## src/rtl/dmem_arbiter.sv

```systemverilog
// dmem_arbiter: shares one data-memory port among num_req_p requesters.
// Grants rotate round-robin and only one transaction is in flight at a time.
// A sticky watchdog error flags a memory that stops responding.
module dmem_arbiter #(
  parameter int num_req_p   = 2,
  parameter int timeout_p   = 255,
  parameter int cnt_width_p = 8
) (
  input  logic                           clk,
  input  logic                           n_reset,
  input  logic [num_req_p-1:0]           req_valid_i,
  input  logic [num_req_p-1:0][31:0]     req_addr_i,
  input  logic [num_req_p-1:0][31:0]     req_wdata_i,
  input  logic [num_req_p-1:0]           req_wen_i,
  input  logic [num_req_p-1:0]           req_byte_i,
  output logic [num_req_p-1:0]           req_yumi_o,
  output logic [num_req_p-1:0]           resp_valid_o,
  output logic [31:0]                    resp_data_o,
  input  logic [num_req_p-1:0]           resp_yumi_i,
  output logic                           mem_valid_o,
  output logic [31:0]                    mem_addr_o,
  output logic [31:0]                    mem_wdata_o,
  output logic                           mem_wen_o,
  output logic                           mem_byte_o,
  input  logic                           mem_yumi_i,
  input  logic                           mem_valid_i,
  input  logic [31:0]                    mem_rdata_i,
  output logic                           mem_yumi_o,
  output logic [$clog2(num_req_p)-1:0]   owner_o,
  output logic                           err_o
);

  localparam int idx_width_lp = $clog2(num_req_p);
  typedef logic [idx_width_lp-1:0] idx_t;
  typedef logic [cnt_width_p-1:0]  cnt_t;

  localparam idx_t last_idx_lp   = idx_t'(num_req_p - 1);
  localparam cnt_t timeout_lp    = cnt_t'(timeout_p);
  localparam cnt_t timeout_m1_lp = cnt_t'(timeout_p - 1);

  typedef enum logic [1:0] {IDLE, SEND, WAIT} state_e;

  state_e      state_r, state_n;
  idx_t        last_grant_r, owner_r;
  idx_t        grant_idx, rr_cand;
  logic        grant_found;
  logic [31:0] addr_r, wdata_r;
  logic        wen_r, byte_r;
  cnt_t        cnt_r;
  logic        err_r;
  logic        resp_window, resp_done;

  // Round-robin search starting just after the last granted requester.
  always_comb begin
    grant_found = 1'b0;
    grant_idx   = '0;
    rr_cand     = '0;
    for (int i = 1; i <= num_req_p; i++) begin
      rr_cand = idx_t'((int'(last_grant_r) + i) % num_req_p);
      if (!grant_found && req_valid_i[rr_cand]) begin
        grant_found = 1'b1;
        grant_idx   = rr_cand;
      end
    end
  end

  // The response path is live once memory has taken the request.
  assign resp_window = (state_r == WAIT) || ((state_r == SEND) && mem_yumi_i);
  assign resp_done   = resp_window && mem_valid_i && resp_yumi_i[owner_r];

  // State register.
  always_ff @(posedge clk) begin
    if (!n_reset) begin
      state_r <= IDLE;
    end else begin
      state_r <= state_n;
    end
  end

  // Next-state logic: IDLE grants, SEND waits for memory accept, WAIT for the response.
  always_comb begin
    state_n = state_r;
    case (state_r)
      IDLE: if (grant_found) state_n = SEND;
      SEND: if (mem_yumi_i) state_n = resp_done ? IDLE : WAIT;
      WAIT: if (resp_done) state_n = IDLE;
      default: state_n = IDLE;
    endcase
  end

  // Output logic: request accept, memory valid and the one-hot response steering.
  always_comb begin
    req_yumi_o   = '0;
    resp_valid_o = '0;
    mem_yumi_o   = 1'b0;
    mem_valid_o  = (state_r == SEND);
    if ((state_r == IDLE) && grant_found) begin
      req_yumi_o[grant_idx] = 1'b1;
    end
    if (resp_window) begin
      resp_valid_o[owner_r] = mem_valid_i;
      mem_yumi_o            = resp_done;
    end
  end

  // Capture the granted request so later input changes cannot disturb it.
  always_ff @(posedge clk) begin
    if (!n_reset) begin
      addr_r       <= '0;
      wdata_r      <= '0;
      wen_r        <= 1'b0;
      byte_r       <= 1'b0;
      owner_r      <= '0;
      last_grant_r <= last_idx_lp;
    end else if ((state_r == IDLE) && grant_found) begin
      addr_r       <= req_addr_i[grant_idx];
      wdata_r      <= req_wdata_i[grant_idx];
      wen_r        <= req_wen_i[grant_idx];
      byte_r       <= req_byte_i[grant_idx];
      owner_r      <= grant_idx;
      last_grant_r <= grant_idx;
    end
  end

  // Watchdog: count busy cycles, saturate, and latch the error when the limit is reached.
  always_ff @(posedge clk) begin
    if (!n_reset) begin
      cnt_r <= '0;
      err_r <= 1'b0;
    end else if (state_r == IDLE) begin
      cnt_r <= '0;
    end else begin
      if (cnt_r != timeout_lp) begin
        cnt_r <= cnt_r + cnt_t'(1);
      end
      if (cnt_r >= timeout_m1_lp) begin
        err_r <= 1'b1;
      end
    end
  end

  assign mem_addr_o  = addr_r;
  assign mem_wdata_o = wdata_r;
  assign mem_wen_o   = wen_r;
  assign mem_byte_o  = byte_r;
  assign resp_data_o = mem_rdata_i;
  assign owner_o     = owner_r;
  assign err_o       = err_r;

endmodule

```

## config.mk

```make
export PLATFORM = asap7
export DESIGN_NAME = dmem_arbiter
export DESIGN_NICKNAME = d
export VERILOG_FILES = /design/src/rtl/dmem_arbiter.sv
export SDC_FILE = /design/constraint.sdc
export NUM_CORES = 1
export LEC_CHECK = 0
export BUFFER_PORTS_ARGS = -buffer_cell BUFx2_ASAP7_75t_R
export CORE_MARGIN = 0.5
export CORE_UTILIZATION = 53
export CORNER = BC
export CTS_CLUSTER_DIAMETER = 8
export DETAILED_ROUTE_END_ITERATION = 12
export GPL_ROUTABILITY_DRIVEN = 0
export PLACE_DENSITY = 0.87
export SYNTH_ARGS = -nofsm -noshare
export SYNTH_HDL_FRONTEND = slang
export SYNTH_SLANG_ARGS = --single-unit
```

## constraint.sdc

```tcl
# times in ps, capacitances in fF
create_clock -name clk -period 290 [get_ports clk]
set_input_delay 87 -clock clk [delete_from_list [all_inputs] [get_ports clk]]
set_output_delay 87 -clock clk [all_outputs]
set_load 1 [all_outputs]
```

==> results by group <==
Cells and area
  – Area of the multi-input gates: roughly 46 µm²
  – Final net count: 951
  – Reg area: between 20 and 25 µm²
  – Share of cells above drive strength 1: between 50 and 60%
  – Area growth syn-to-layout: 16.9%
  – Util after Layout: a little over three fifths
  – Fillers: 777
  – Final instance area: between 90 and 100 µm²
  – Ant diodes: 0

Timing
  – Max-slew violation count: 0
  – RSZ-0062 raised after global routing: no
  – Max-slew headroom: 44.4%
  – Final worst path period share: about 97%
  – Skew final: ~3.1 ps
  – Minimum clock period: 282 ps
  – Slew @ Worst Pin: between 150 and 200 ps
  – Final Hold Viols: 0
  – Setup violators final: 0
  – Setup_tns: 0 ps
  – FMAX: between 3000 and 4000 MHz

Yosys
  – Main synth FF type: DFFHQNx1
  – Synth area leaders: DFFHQNx1 (28%), OA31x2 (18%), AND4x1 (17%), OA21x2 (8.7%), BUFx2 (8.7%)
  – Post-synthesis compound-gate area fraction: between 20% and 30%
  – Syn Area/Cell: approximately 0.13 µm²
  – Yosys reg bits: 79
  – Synth unique cells: 24
  – Synthesized-area fraction occupied by and/or/nand/nor cells: approximately 28%
  – Top-count cell post-synth: AND4x1
  – Synth warnings: 1
  – Adder-Cell Fraction of Synth Area: 0%
  – Yosys top cell by area: DFFHQNx1
  – Async S/R FF share, synth: 0%
  – Largest family of logic cells by synthesized area: compound AO/OA/AOI/OAI gates
  – XOR/XNOR Fraction of Synth Area: 0%
  – Synth top area share: between 20 and 30%
  – Cell area after synthesis: around 81 µm²
  – Synth top cells by count: AND4x1 (132), BUFx2 (96), DFFHQNx1 (79)
  – Syn Inst Count: 644
  – Sequential share of the synthesized area: between 20% and 30%
  – Net Count, Synth: approximately 820

Critical path
  – Setup Crit Path Kind: reg2out
  – Critical path arrival: a little under 200 ps
  – Critical Path End: req_yumi_o[0]
  – Worst r2r path cells: 5
  – R2r startpoint: state_r[1]
  – Beginning of the critical path: state_r[1]
  – Worst path cell trace: AND2x2, BUFx3, AND3x1, BUFx2
  – Worst path slowest cell: DFFHQNx1
  – R2R setup slack: approximately 44 ps
  – Crit. End Element: primary output
  – Worst r2r dst: mem_wdata_o[25]
  – Crit Path Max Fanout: 30
  – Crit path launch type: flip-flop
  – WP data required: around 200 ps
  – Max stage delay on crit path: around 50 ps

Place
  – Final HPWL DP: about 1.4 mm
  – # port buffers: ~210
  – Area post-placement: slightly above 90 µm²

Clock network
  – CTS Sinks: slightly below 80
  – Post-CTS Hold Buffers: 0
  – Clock latency at the later pin of the worst-skew pair: between 40 and 50 ps
  – TritonCTS buffer count: 9
  – CTS tree: built
  – H-tree depth: 3
  – PostCTS Resize Cnt: 0
  – Clock tree buffer depth: 2
  – Clock transition at path regs: 19 ps
  – Root Buffer Master: BUFx4

Routing
  – Drt total wl: 1.93 mm
  – DRC: 0
  – DR vias: ~6700
  – Detailed-router iteration count before antenna repair: 4
  – WL/cell: 2.21 µm
  – Vias per inst: 7.64
  – Initial DRC Count: 125
  – Antenna viol nets, final: 0

GRT
  – Global Route Usage Sum: 12.9%
  – Number of global-route vias before repair: approximately 6500
  – Largest net degree at the start of global routing: 70
  – Grt ovf: 0
  – First-pass GRT wire length: 3.00 mm

Die
  – Num rows: 45
  – Die height: 13.4 µm
  – Die Wd: between 10 and 15 µm
  – Initial Util: a little over half
  – DIE AREA: 178 µm²
  – Core ar.: around 150 µm²
  – Ports: 278

Run status
  – Status: completed

Power
  – Power density over the cells: approximately 13000 nW/µm²
  – Max VDD drop: between 3 and 4 mV
  – Pleak: between 50 and 60 nW
  – Overall power: between 1 and 1.5 mW

Min path
  – Min-Delay Path Class: reg2reg

Job
  – Max-cap viol count: 0
-- layer usage --
metal,vias up,wire (µm),part of all wire (%),GRT usage [%]
M3,580,933,48,26.4
M7,-,0,0,0
M4,216,227,12,3.70
M5,12,147,7.6,5.90
M1,2533,-,-,-
M2,3335,621,32,26.7
M6,0,3,0.16,0.301
-- through the flow --
stage / std cells / hold WS (ps) / setup WS, ps
2_1_floorplan: 644 / 34.4 / 52.9
3_3_place_gp: 854 / 35.7 / 34.2
3_5_place_dp: 854 / 36.2 / 28.7
4_1_cts: 874 / 36.8 / 9.09
5_1_grt: 874 / 38.2 / 1.77
6_report: 874 / 36.1 / 7.84
-- cells by family after synthesis --
kind of cell,Yosys count
DFF,79
AOI/OAI and AO/OA,150
and+or+nand+nor,233
buffers and inverters,182
-- how the worst min path moves through the flow --
stage / startpoint / to / slack, ps / cells after the start
2_1_floorplan: err_o / err_o / 34 / 1
3_3_place_gp: err_o / err_o / 36 / 1
3_5_place_dp: err_o / err_o / 36 / 1
4_1_cts: err_o / err_o / 37 / 1
5_1_grt: err_o / err_o / 38 / 1
6_report: err_o / err_o / 36 / 1
-- cells in the final DEF (no fill, tap or decap), drive strengths merged --
cell type	count
AND3	6
OR3	5
INV	74
OA211	8
NOR2	71
NAND2	8
AO21	2
OAI21	2
AND4	132
OA31	66
OR4	4
AND2	5
OR2	2
AOI221	1
OA21	69
AOI21	1
DFFHQN	79
OAI22	1
BUF	248
-- flip-flops by register name (all words and copies together) (netlist names) --
| name | count |
|---|---|
| owner_o | 1 |
| last_grant_r | 1 |
| mem_addr_o | 32 |
| err_o | 1 |
| mem_wdata_o | 32 |
| cnt_r | 8 |
| mem_wen_o | 1 |
| state_r | 2 |
| mem_byte_o | 1 |
-- worst max-delay path, delay by kind of cell (launching register included) --
| family | cells | cell delay [ps] |
|---|---|---|
| simple gates | 2 | 48 |
| buf+inv | 2 | 42 |
| flops | 1 | 51 |
-- final cells by class --
type,instances,share of cell area (%)
Multi-Input combinational cell,383,48.8
Sequential cell,79,24.4
Timing Repair Buffer,232,18.4
Inverter,74,3.42
Tap cell,90,2.78
Clock buffer,16,2.21
-- report_power, final --
part	internal [mW]	leakage [nW]	switching [mW]
sequential	0.463	12.8	0.0313
clock	0.176	1.72	0.144
combinational	0.194	41.9	0.195
-- repair_timing --
action,CTS,global route
setup buffers,4,0
endpoints found under the hold margin,0,0
endpoints found under the setup margin,1,0
Power figures use the tool's default switching activity.
